===== src/rtl/hazard_ctrl.sv =====
// ---------------------------------------------------------------------------
// hazard_ctrl -- hazard detection and forwarding control for a 5-stage
// in-order pipeline (IF, ID, EX, MEM, WB).
//
// Purpose
//   Keeps small shadow records of the instructions now in EX and MEM
//   (destination register, writeback enable, load flag). From these it
//   derives the operand forwarding selects for the instruction in ID,
//   detects load-use hazards, and sequences stalls, flushes and memory-wait
//   freezes.
//
// Per-cycle priority: mem_busy (freeze) > ex_branch_taken (flush) > load-use.
//
// Optional feature
//   HAZARD_PERF_CNT_EN : when defined, adds output stall_cycles, a
//   saturating count of the cycles in which pc_stall was 1.
//
// Ports
//   clk                    in   pipeline clock, rising edge
//   rst                    in   asynchronous reset, active low
//   id_valid               in   valid instruction in ID
//   id_rs1_addr/rs2_addr   in   ID source registers (5 bits each)
//   id_uses_rs1/rs2        in   source actually read by the ID instruction
//   id_rd_addr             in   ID destination register
//   id_writeback_en        in   ID instruction writes rd
//   id_writeback_from_mem  in   ID instruction is a load
//   ex_branch_taken        in   taken branch/jump resolved in EX
//   mem_busy               in   data memory not ready this cycle
//   pc_stall, if_id_stall  out  hold PC and IF/ID
//   if_id_flush            out  IF/ID becomes a NOP
//   id_ex_bubble           out  ID/EX loads a NOP
//   pipe_freeze            out  hold ID/EX, EX/MEM and MEM/WB
//   rs1/rs2_take_prev1     out  forward from the EX-stage result
//   rs1/rs2_take_prev2     out  forward from the MEM/WB result
//   dbg_state              out  current FSM state (0 RUN, 1 LOAD_STALL,
//                               2 MEM_WAIT)
//   stall_cycles           out  (HAZARD_PERF_CNT_EN only) stall cycle count
//
// Handshake note: there is no valid/ready pair here. id_valid qualifies the
// ID fields for the cycle it is high; mem_busy acts as a not-ready for the
// whole back end and takes effect combinationally in the same cycle.
// ---------------------------------------------------------------------------
module hazard_ctrl (
  input  logic       clk,
  input  logic       rst,
  input  logic       id_valid,
  input  logic [4:0] id_rs1_addr,
  input  logic [4:0] id_rs2_addr,
  input  logic       id_uses_rs1,
  input  logic       id_uses_rs2,
  input  logic [4:0] id_rd_addr,
  input  logic       id_writeback_en,
  input  logic       id_writeback_from_mem,
  input  logic       ex_branch_taken,
  input  logic       mem_busy,
  output logic       pc_stall,
  output logic       if_id_stall,
  output logic       if_id_flush,
  output logic       id_ex_bubble,
  output logic       pipe_freeze,
  output logic       rs1_take_prev1,
  output logic       rs2_take_prev1,
  output logic       rs1_take_prev2,
  output logic       rs2_take_prev2,
  output logic [1:0] dbg_state
`ifdef HAZARD_PERF_CNT_EN
  ,
  output logic [31:0] stall_cycles
`endif
);

  typedef enum logic [1:0] {
    ST_RUN        = 2'd0,
    ST_LOAD_STALL = 2'd1,
    ST_MEM_WAIT   = 2'd2
  } state_t;

  state_t     r_state;

  // Shadow stage records.
  logic [4:0] r_ex_rd;
  logic       r_ex_wb;
  logic       r_ex_load;
  logic [4:0] r_mem_rd;
  logic       r_mem_wb;
  logic       r_mem_load;

  logic w_ex_live;
  logic w_mem_live;
  logic w_rs1_ex;
  logic w_rs2_ex;
  logic w_rs1_mem;
  logic w_rs2_mem;
  logic w_load_use;
  logic w_freeze;
  logic w_flush;
  logic w_lu_stall;
  logic w_bubble;
  logic w_pc_stall;
  logic w_fwd_ok;
  logic w_rs1_p1;
  logic w_rs2_p1;
  logic w_rs1_p2;
  logic w_rs2_p2;

  // A record only produces a value if it writes back a register other
  // than x0; this is what keeps x0 from ever being forwarded or stalled on.
  assign w_ex_live  = r_ex_wb  && (r_ex_rd  != 5'd0);
  assign w_mem_live = r_mem_wb && (r_mem_rd != 5'd0);

  assign w_rs1_ex  = id_valid && id_uses_rs1 && w_ex_live  && (id_rs1_addr == r_ex_rd);
  assign w_rs2_ex  = id_valid && id_uses_rs2 && w_ex_live  && (id_rs2_addr == r_ex_rd);
  assign w_rs1_mem = id_valid && id_uses_rs1 && w_mem_live && (id_rs1_addr == r_mem_rd);
  assign w_rs2_mem = id_valid && id_uses_rs2 && w_mem_live && (id_rs2_addr == r_mem_rd);

  assign w_load_use = r_ex_load && (w_rs1_ex || w_rs2_ex);

  // Priority chain: freeze masks everything, a taken branch masks load-use.
  assign w_freeze   = mem_busy;
  assign w_flush    = !w_freeze && ex_branch_taken;
  assign w_lu_stall = !w_freeze && !ex_branch_taken && w_load_use;
  assign w_bubble   = w_flush || w_lu_stall;
  assign w_pc_stall = w_freeze || w_lu_stall;

  // Forwarding is meaningless when the ID instruction will not advance.
  assign w_fwd_ok = !w_freeze && !w_bubble;
  assign w_rs1_p1 = w_fwd_ok && w_rs1_ex && !r_ex_load;
  assign w_rs2_p1 = w_fwd_ok && w_rs2_ex && !r_ex_load;
  assign w_rs1_p2 = w_fwd_ok && w_rs1_mem && !w_rs1_p1;
  assign w_rs2_p2 = w_fwd_ok && w_rs2_mem && !w_rs2_p1;

  // Outputs must drop as soon as rst falls, not at the next edge, so the
  // combinational results are qualified by rst directly.
  assign pc_stall       = rst && w_pc_stall;
  assign if_id_stall    = rst && w_pc_stall;
  assign if_id_flush    = rst && w_flush;
  assign id_ex_bubble   = rst && w_bubble;
  assign pipe_freeze    = rst && w_freeze;
  assign rs1_take_prev1 = rst && w_rs1_p1;
  assign rs2_take_prev1 = rst && w_rs2_p1;
  assign rs1_take_prev2 = rst && w_rs1_p2;
  assign rs2_take_prev2 = rst && w_rs2_p2;
  assign dbg_state      = r_state;

  // The output equations are identical in every state: after a load-use
  // bubble EX holds a NOP, so the re-evaluated instruction naturally sees
  // the load in MEM (prev2); after a freeze the held records reproduce the
  // pre-freeze evaluation. The state register tracks which phase we are in.
  always_ff @(posedge clk or negedge rst) begin
    if (!rst) begin
      r_state    <= ST_RUN;
      r_ex_rd    <= 5'd0;
      r_ex_wb    <= 1'b0;
      r_ex_load  <= 1'b0;
      r_mem_rd   <= 5'd0;
      r_mem_wb   <= 1'b0;
      r_mem_load <= 1'b0;
    end else begin
      if (w_freeze) begin
        r_state <= ST_MEM_WAIT;
      end else if (w_lu_stall) begin
        r_state <= ST_LOAD_STALL;
      end else begin
        r_state <= ST_RUN;
      end

      if (!w_freeze) begin
        r_mem_rd   <= r_ex_rd;
        r_mem_wb   <= r_ex_wb;
        r_mem_load <= r_ex_load;
        if (id_valid && !w_bubble) begin
          r_ex_rd   <= id_rd_addr;
          r_ex_wb   <= id_writeback_en;
          r_ex_load <= id_writeback_from_mem;
        end else begin
          r_ex_rd   <= 5'd0;
          r_ex_wb   <= 1'b0;
          r_ex_load <= 1'b0;
        end
      end
    end
  end

`ifdef HAZARD_PERF_CNT_EN
  logic [31:0] r_stall_cnt;

  always_ff @(posedge clk or negedge rst) begin
    if (!rst) begin
      r_stall_cnt <= 32'd0;
    end else if (w_pc_stall && (r_stall_cnt != 32'hFFFF_FFFF)) begin
      r_stall_cnt <= r_stall_cnt + 32'd1;
    end
  end

  assign stall_cycles = r_stall_cnt;
`endif

endmodule


===== config.mk =====
export PLATFORM = ihp-sg13g2
export DESIGN_NAME = hazard_ctrl
export DESIGN_NICKNAME = d
export VERILOG_FILES = /design/src/rtl/hazard_ctrl.sv
export SDC_FILE = /design/constraint.sdc
export NUM_CORES = 1
export LEC_CHECK = 0
export ABC_AREA = 1
export BUFFER_PORTS_ARGS = -buffer_cell sg13g2_buf_2
export CAP_MARGIN = 10
export CORE_MARGIN = 20
export CORE_UTILIZATION = 30
export DETAILED_ROUTE_END_ITERATION = 16
export SETUP_SLACK_MARGIN = 0.15
export SLEW_MARGIN = 20
export SYNTH_ARGS = -nofsm -noshare
export SYNTH_HDL_FRONTEND = slang
export SYNTH_SLANG_ARGS = --single-unit

===== constraint.sdc =====
create_clock -name clk -period 2.8 [get_ports clk]
set_input_delay 0.42 -clock clk [delete_from_list [all_inputs] [get_ports clk]]
set_output_delay 0.42 -clock clk [all_outputs]
set_load 0.01 [all_outputs]

# Yosys cells after proc, flatten, opt, wreduce, memory -nomap -nowiden

Cells that the tools add are included.

Equality and inequality tests: 4
$lt $le $gt $ge: 0
Reductions and logical operators: 45
Bitwise logic cells: 0
Shift operators: 0
$mul: 0
Divide/modulo/power cells: 0
Add/sub/neg operators: 0
Muxes and demuxes: 5

Operators with widths:

| kind                | count |
|---|---|
| $logic_and A1 B1 Y1 | 34 |
| $eq A5 B5 Y1        | 4 |
| $reduce_bool A5 Y1  | 2 |
| $logic_not A1 Y1    | 6 |
| $mux W5             | 1 |
| $logic_or A1 B1 Y1  | 3 |
| $mux W1             | 3 |
| $mux W2             | 1 |

Memory bits (writable): 0
Output and inout bits: 11
Bits of input ports: 24
Bits in registers: 15
Latch bits: 0
Word-level logic and storage cells: 60
Bits in read-only memories: 0
Memories kept: 0

# Depth between registers and ports, before layout

Gate-level depths: netlist (run 1).

Depth after elaboration: 15
Depth in mapped cells: 11
Gate-level depth less buffers: 10

# Worst setup path before layout (run 1)

OpenSTA, ideal clock, no wires.

Kind: input port to output port
Start point: in id_rs2_addr[3]
End point: out pc_stall
Required time: 2.380 ns
Arrival time: 1.179 ns
Stages on the path: 11
Path buffers: 2
Slack: 1.201 ns
Cell sequence: inv_2 > nor2_1 > nor2_1 > nand2_1 > nor2_1 > nand3_1 > nand2_2 > nand2_2 > buf_8 > a21oi_1 > buf_1

Cells in the longest elaborated chain, start to end: 7

RTL lines:

| item                | RTL line | source |
|---|---|---|
| start, declared     | 48       | `input logic [4:0] id_rs2_addr,` |
| $eq A5 B5 Y1        | 112      | `assign w_rs2_ex = id_valid && id_uses_rs2 && w_ex_live && (id_rs2_addr == r_ex_rd);` |
| $logic_and A1 B1 Y1 | 112      |  |
| $logic_or A1 B1 Y1  | 116      | `assign w_load_use = r_ex_load && (w_rs1_ex \|\| w_rs2_ex);` |
| $logic_and A1 B1 Y1 | 116      |  |
| $logic_and A1 B1 Y1 | 121      | `assign w_lu_stall = !w_freeze && !ex_branch_taken && w_load_use;` |
| $logic_or A1 B1 Y1  | 123      | `assign w_pc_stall = w_freeze \|\| w_lu_stall;` |
| $logic_and A1 B1 Y1 | --       |  |
| end, declared       | 56       | `output logic pc_stall,` |

Every way passes these cells.

# Final worst setup path (run 1)

Start point: in rst
End point: out rs1_take_prev2

Cells in the longest elaborated chain, start to end: 1

RTL lines:

| item                | RTL line | source |
|---|---|---|
| start, declared     | 45       | `input logic rst,` |
| $logic_and A1 B1 Y1 | 141      | `assign rs1_take_prev2 = rst && w_rs1_p2;` |
| end, declared       | 63       | `output logic rs1_take_prev2,` |

Every way passes these cells.

==> key figures, run 1 <==
Status
  • Status: finished clean

Routing
  • DR pass1 iterations: 4
  • WL/cell: between 20 and 25 um
  • DR vias: 1000
  • Antenna Nets Post-Route: 0
  • Total wire length: approximately 4200 um
  • # DRC: 0
  • Via/cell ratio: 5.08
  • Violation count after the first detailed-route iteration: 18

Setup path
  • WS Path Type: primary input to output pin
  • Startpoint Class: primary input
  • Crit. End Element: output pin
  • CP Max Fanout: 7
  • CP Data Arrival Time: between 1 and 1.5 ns
  • Crit path required time: about 2.4 ns

CTS
  • Hold_buf cts: 0
  • Level count of the clock H-tree: 2
  • CTS tree: built
  • Clk sinks: 15
  • Setup Fix Bufs, Post-CTS: 0
  • CTS buffer count: 5
  • Clock-pin slew on the worst setup and hold paths: 0.03 ns
  • Worst skew pair latency: 0.18 ns
  • Post-CTS Resized: 0
  • Worst-case clock buffer depth: 2
  • CTS Root Cell: buf_4

Flow run
  • Maxcap violations: 0

Yosys
  • Mapped Avg Cell Area: roughly 13 um^2
  • Synth warnings: 1
  • Register area share after synthesis: between 30% and 40%
  • Cells after synthesis: approximately 160
  • #FFs+latches synth: 15
  • Syn nets: 180
  • Post-synthesis cell type count: 23
  • Netlist Area Pre-Place: 2020 um^2

Die
  • IO Count: 35
  • Row count: 21
  • Initial cell density of the core: 31.2%
  • N_taps: 0
  • Core Region: between 6000 and 7000 um^2
  • Die width: roughly 120 um
  • Die area: roughly 15000 um^2
  • Die Span Y: about 120 um

Layout
  • # fillers: around 450
  • Commonest non-fill, non-tap cell in the layout: nand2_1
  • Area grow syn2layout: 17.1%
  • Share of cells above drive strength 1: ~25%
  • Post-Layout Cell Count: between 150 and 200
  • Design Area, Final: between 2000 and 2500 um^2
  • ANT cells: 0
  • Most frequent cells in the layout: nand2_1, buf_2, inv_1, dfrbpq_1, nor2_1
  • Post-layout net count: 222

Place
  • Routability cong.: about 0.52
  • Number of I/O port buffers: 34
  • Cell Area, Placed: 2290 um^2
  • Dpl hpwl: 3620 um
  • Placed Cells: around 190

Timing
  • Tmin final: 1.76 ns
  • Unrepaired setup endpoints after global routing: no
  • Least-Margin Pin Slew: about 0.2 ns
  • Hold slack: roughly 0.29 ns
  • Hold Fails Final Rpt: 0
  • FMAX: ~570 MHz
  • Relative slew slack: around nine tenths
  • Final Cycle Share: 62.9%
  • Final setup viols: 0
  • Setup TNS: 0 ns
  • Slew Viols, Final: 0
  • Max-fanout violation count: 0
  • Max Clock Skew: 0.00131 ns

Pwr
  • P_leak: around 260 nW
  • VDD IR max: between 0.003 and 0.004 V
  • Final Power: 0.511 mW
  • Power density cells: between 200 and 250 nW/um^2

Global routing
  • First-pass GRT wire length: around 6600 um
  • Global-route usage over all layers: approximately 4.1%
  • Number of global-route vias before repair: around 1100
  • Total grt overflow: 0
  • Initial antenna violation count: 0
  • Pin count of the biggest net entering global routing: 9

Min path
  • Class of the worst hold path: flop to flop
==> Yosys cell counts <==
cell type	n	area [um^2]
nand4_1	3	32.7
nand2_2	4	43.5
inv_2	2	14.5
a221oi_1	1	14.5
nand2b_1	2	18.1
nor2_2	3	32.7
nand3_1	12	109
dfrbpq_1	15	735
xnor2_1	7	102
o21ai_1	6	54.4
xor2_1	8	116
nor2b_1	13	118
nor2_1	14	102
a22oi_1	1	10.8
and2_1	2	18.1
nand2_1	35	254
buf_8	2	47.2
inv_1	14	76.2
buf_1	2	14.5
a21oi_1	4	36.3
buf_4	2	29.0
nor4_1	3	32.7
inv_4	1	10.9
==> power by group <==
group          total (mW)  internal (mW)  switching [mW]
Clock               0.114         0.0663          0.0473
Combinational      0.0777         0.0375          0.0402
Sequential          0.319          0.308          0.0112
Total               0.511          0.412          0.0988
==> critical path, cell delays in order <==
cell     delay, ns
buf_2         0.10
buf_1         0.19
nand3_1       0.11
nor4_1        0.20
nand4_1       0.13
nor2_1        0.09
buf_2         0.10
==> worst paths after layout <==
| kind | depth (start not counted) | endpoint | from | slack (ns) |
|---|---|---|---|---|
| max | 7 | rs1_take_prev2 | rst | 1.04 |
| min | 2 | r_ex_wb | r_ex_wb | 0.29 |
| max reg2reg | 10 | r_ex_rd[4] | r_ex_rd[0] | 1.62 |
| min reg2reg | 2 | r_ex_wb | r_ex_wb | 0.29 |
| max in group asynchronous | 2 | r_ex_rd[3] | rst | 2.07 |
| min in group asynchronous | 1 | r_mem_wb | rst | 0.46 |
==> cell type report <==
cell class	instances	area (um^2)	area share, %
clock buffer	5	72.6	3.07
sequential	15	735	31.0
timing repair buffer	41	359	15.2
clock inverter	1	5.44	0.230
multi-input combinational	118	1090	46.2
inverter	17	102	4.29
==> logic make-up after synthesis <==
logic type | after synthesis | share of synthesized area [%]
and+or+nand+nor | 91 | 37.6
buffers and inverters | 23 | 9.52
xor gates and xnor gates | 15 | 10.8
DFF | 15 | 36.4
AOI/OAI and AO/OA | 12 | 5.74
==> layer usage <==
layer   global-route usage (%)  part of all wire (%)  vias up  routed length [um]
Metal5                       0                     0        -                   0
Metal4                       0                   1.0        0                  42
Metal3                    7.10                    47        8                1980
Metal2                    9.77                    52      409                2170
Metal1                       -                     -      583                   -
==> through the flow <==
step | util (%) | setup WS [ns]
2_1_floorplan | - | 1.20
3_3_place_gp | 35.4 | 1.04
3_5_place_dp | 35.4 | 1.04
4_1_cts | 36.6 | 1.03
5_1_grt | 36.6 | 0.974
6_report | 36.6 | 1.04
==> sequential cells by signal, indices dropped and copies added (netlist names) <==
register,flops
r_ex_wb,1
dbg_state,2
r_mem_rd,5
r_mem_wb,1
r_ex_load,1
r_ex_rd,5
(Power assumes the default switching activity.)
==> run 2: changes to the inputs <==
--- a/config.mk
+++ b/config.mk
@@ -5,7 +5,7 @@
 export SDC_FILE = /design/constraint.sdc
 export NUM_CORES = 1
 export LEC_CHECK = 0
-export ABC_AREA = 1
+export ABC_AREA = 0
 export BUFFER_PORTS_ARGS = -buffer_cell sg13g2_buf_2
 export CAP_MARGIN = 10
 export CORE_MARGIN = 20
==> constraint.sdc (replaced) <==
create_clock -name clk -period 1.8 [get_ports clk]
set_input_delay 0.27 -clock clk [delete_from_list [all_inputs] [get_ports clk]]
set_output_delay 0.27 -clock clk [all_outputs]
set_load 0.01 [all_outputs]
==> run 2 against run 1 <==
Net effect:
- die area shrank 10%
- synthesized cell count shrank 30%
- via count shrank 11%
- clock power grew 60%
- sequential power grew 53%
- combinational power grew 21%
- first-iteration DRC count grew 120%
- count of clock-buffer cells in the layout is the same
- critical path type is now flop to output pin
==> key figures, run 2 <==
Status
  • Status: finished clean

Setup path
  • Crit path required time: 1.53 ns
  • Cell at the slowest stage of the critical path: dfrbpq_1
  • R2R Setup Slk: around 0.56 ns
  • Worst path max stage delay: roughly 0.22 ns
  • CP Cell Sequence: xor2_1, nor4_2, a22oi_1, nor2_2, a21o_1, buf_2
  • Crit. End Element: output pin
  • WS Path Type: flop to output pin
  • CP delay by family, top: simple AND/OR/NAND/NOR gates
  • WP buf/inv: 1
  • Startpoint Class: flop
  • CP Data Arrival Time: 1.20 ns
  • CP Max Fanout: 4

Layout
  • Area grow syn2layout: 22.9%
  • Layout Utilization: about two fifths
  • # fillers: between 300 and 400
  • Most frequent cells in the layout: buf_2, nand2_1, dfrbpq_1
  • Commonest non-fill, non-tap cell in the layout: buf_2
  • Post-Layout Cell Count: 150
  • Share of cells above drive strength 1: ~28%
  • ANT cells: 0
  • Post-layout net count: 175
  • Design Area, Final: 2100 um^2

Timing
  • Unrepaired setup endpoints after global routing: no
  • Final setup viols: 0
  • Hold Fails Final Rpt: 0
  • Max-fanout violation count: 0
  • Hold slack: around 0.26 ns
  • Tmin final: between 1 and 1.5 ns
  • Worst setup margin: between 0.3 and 0.4 ns
  • Final Cycle Share: slightly above 80%
  • Setup TNS: 0 ns
  • Slew Viols, Final: 0
  • Least-Margin Pin Slew: 0.231 ns
  • FMAX: around 680 MHz
  • Relative slew slack: 90.8%
  • Max Clock Skew: roughly 0.0053 ns

Yosys
  • Dominant synthesized flop cell: dfrbpq_1
  • Area leader, netlist: dfrbpq_1
  • Post-synth top area share: between 40% and 50%
  • Mapped Avg Cell Area: 15.7 um^2
  • Netlist Area Pre-Place: between 1500 and 2000 um^2
  • Synth warnings: 1
  • Cells after synthesis: approximately 110
  • Post-synthesis cell type count: 21
  • Post-synth top cells: nand2_1, dfrbpq_1, xor2_1, o21ai_1, xnor2_1
  • Syn nets: approximately 130
  • Register area share after synthesis: between 40% and 50%
  • Count leader, synth: nand2_1
  • #FFs+latches synth: 15
  • Top post-synthesis cells by area: dfrbpq_1, xor2_1, nand2_1

Global routing
  • First-pass GRT wire length: 6240 um
  • Total grt overflow: 0
  • Initial antenna violation count: 0
  • Global-route usage over all layers: around 4.2%
  • Pin count of the biggest net entering global routing: 9
  • Number of global-route vias before repair: between 900 and 1000

Die
  • IO Count: 35
  • Die width: between 100 and 150 um
  • Initial cell density of the core: a little under a third
  • Die Span Y: about 120 um
  • Row count: 19
  • Die area: ~13000 um^2
  • Core Region: approximately 5400 um^2
  • N_taps: 0

CTS
  • CTS tree: built
  • CTS buffer count: 5
  • Post-CTS Resized: 0
  • Setup Fix Bufs, Post-CTS: 0
  • Level count of the clock H-tree: 2
  • Clock-pin slew on the worst setup and hold paths: around 0.040 ns
  • Worst-case clock buffer depth: 2
  • Clk sinks: 15
  • Hold_buf cts: 0
  • CTS Root Cell: buf_4
  • Worst skew pair latency: approximately 0.18 ns

Place
  • Dpl hpwl: approximately 3300 um
  • Pre-CTS setup slack: about 0.4 ns
  • Routability cong.: ~0.53
  • Placed Cells: about 140
  • Number of I/O port buffers: 34
  • Cell Area, Placed: between 2000 and 2500 um^2

Routing
  • Antenna Nets Post-Route: 0
  • Violation count after the first detailed-route iteration: 40
  • DR pass1 iterations: 4
  • # DRC: 0
  • DR vias: approximately 890
  • Total wire length: around 4000 um
  • Via/cell ratio: a little under 6
  • WL/cell: 26.0 um

Flow run
  • Maxcap violations: 0

Pwr
  • P_leak: about 210 nW
  • Final Power: 0.765 mW
  • Power density cells: around 360 nW/um^2
  • VDD IR max: roughly 0.0023 V

Min path
  • Class of the worst hold path: primary input to flop
[run 2: path summary, 6_finish.rpt]
check                              startpoint            to  depth (start not counted)
worst min-delay path            id_rd_addr[1]    r_ex_rd[1]                          3
min in group asynchronous                 rst  dbg_state[0]                          1
worst min register to register        r_ex_wb       r_ex_wb                          2
max in group asynchronous                 rst     r_ex_load                          2
worst max register to register     r_ex_rd[3]  dbg_state[0]                          6
worst max-delay path               r_ex_rd[3]      pc_stall                          6
[run 2: worst register-to-register path: stages (launching register included)]
cell,delay (ns)
dfrbpq_1,0.22
xor2_1,0.14
nor4_2,0.20
a22oi_1,0.15
nor2_2,0.11
buf_1,0.18
and2_1,0.13
[run 2: final cells by class]
cell class                      instances  area [um^2]  area share (%)
Inverter                                5         27.2            1.29
Clock inverter                          1         5.44           0.259
Clock buffer                            5         72.6            3.45
Timing Repair Buffer                   39          345            16.4
Multi-Input combinational cell         85          918            43.7
Sequential cell                        15          735            34.9
[run 2: metal layers]
layer	vias to the layer above	track usage (%)	wire length, um
Metal1	460	-	-
Metal2	421	10.7	2120
Metal3	6	6.56	1730
Metal4	0	0	48
Metal5	-	0	0
[run 2: logic make-up after synthesis]
logic type	share of synthesized area, %
buffers and inverters	3.39
AOI/OAI and AO/OA	8.48
xor gates and xnor gates	17.0
DFF	42.9
muxes	4.24
and+or+nand+nor	24.0
[run 2: where the power goes]
group	switching, mW	internal (mW)
clock	0.0784	0.103
sequential	0.0155	0.474
combinational	0.0446	0.0493
total	0.139	0.626
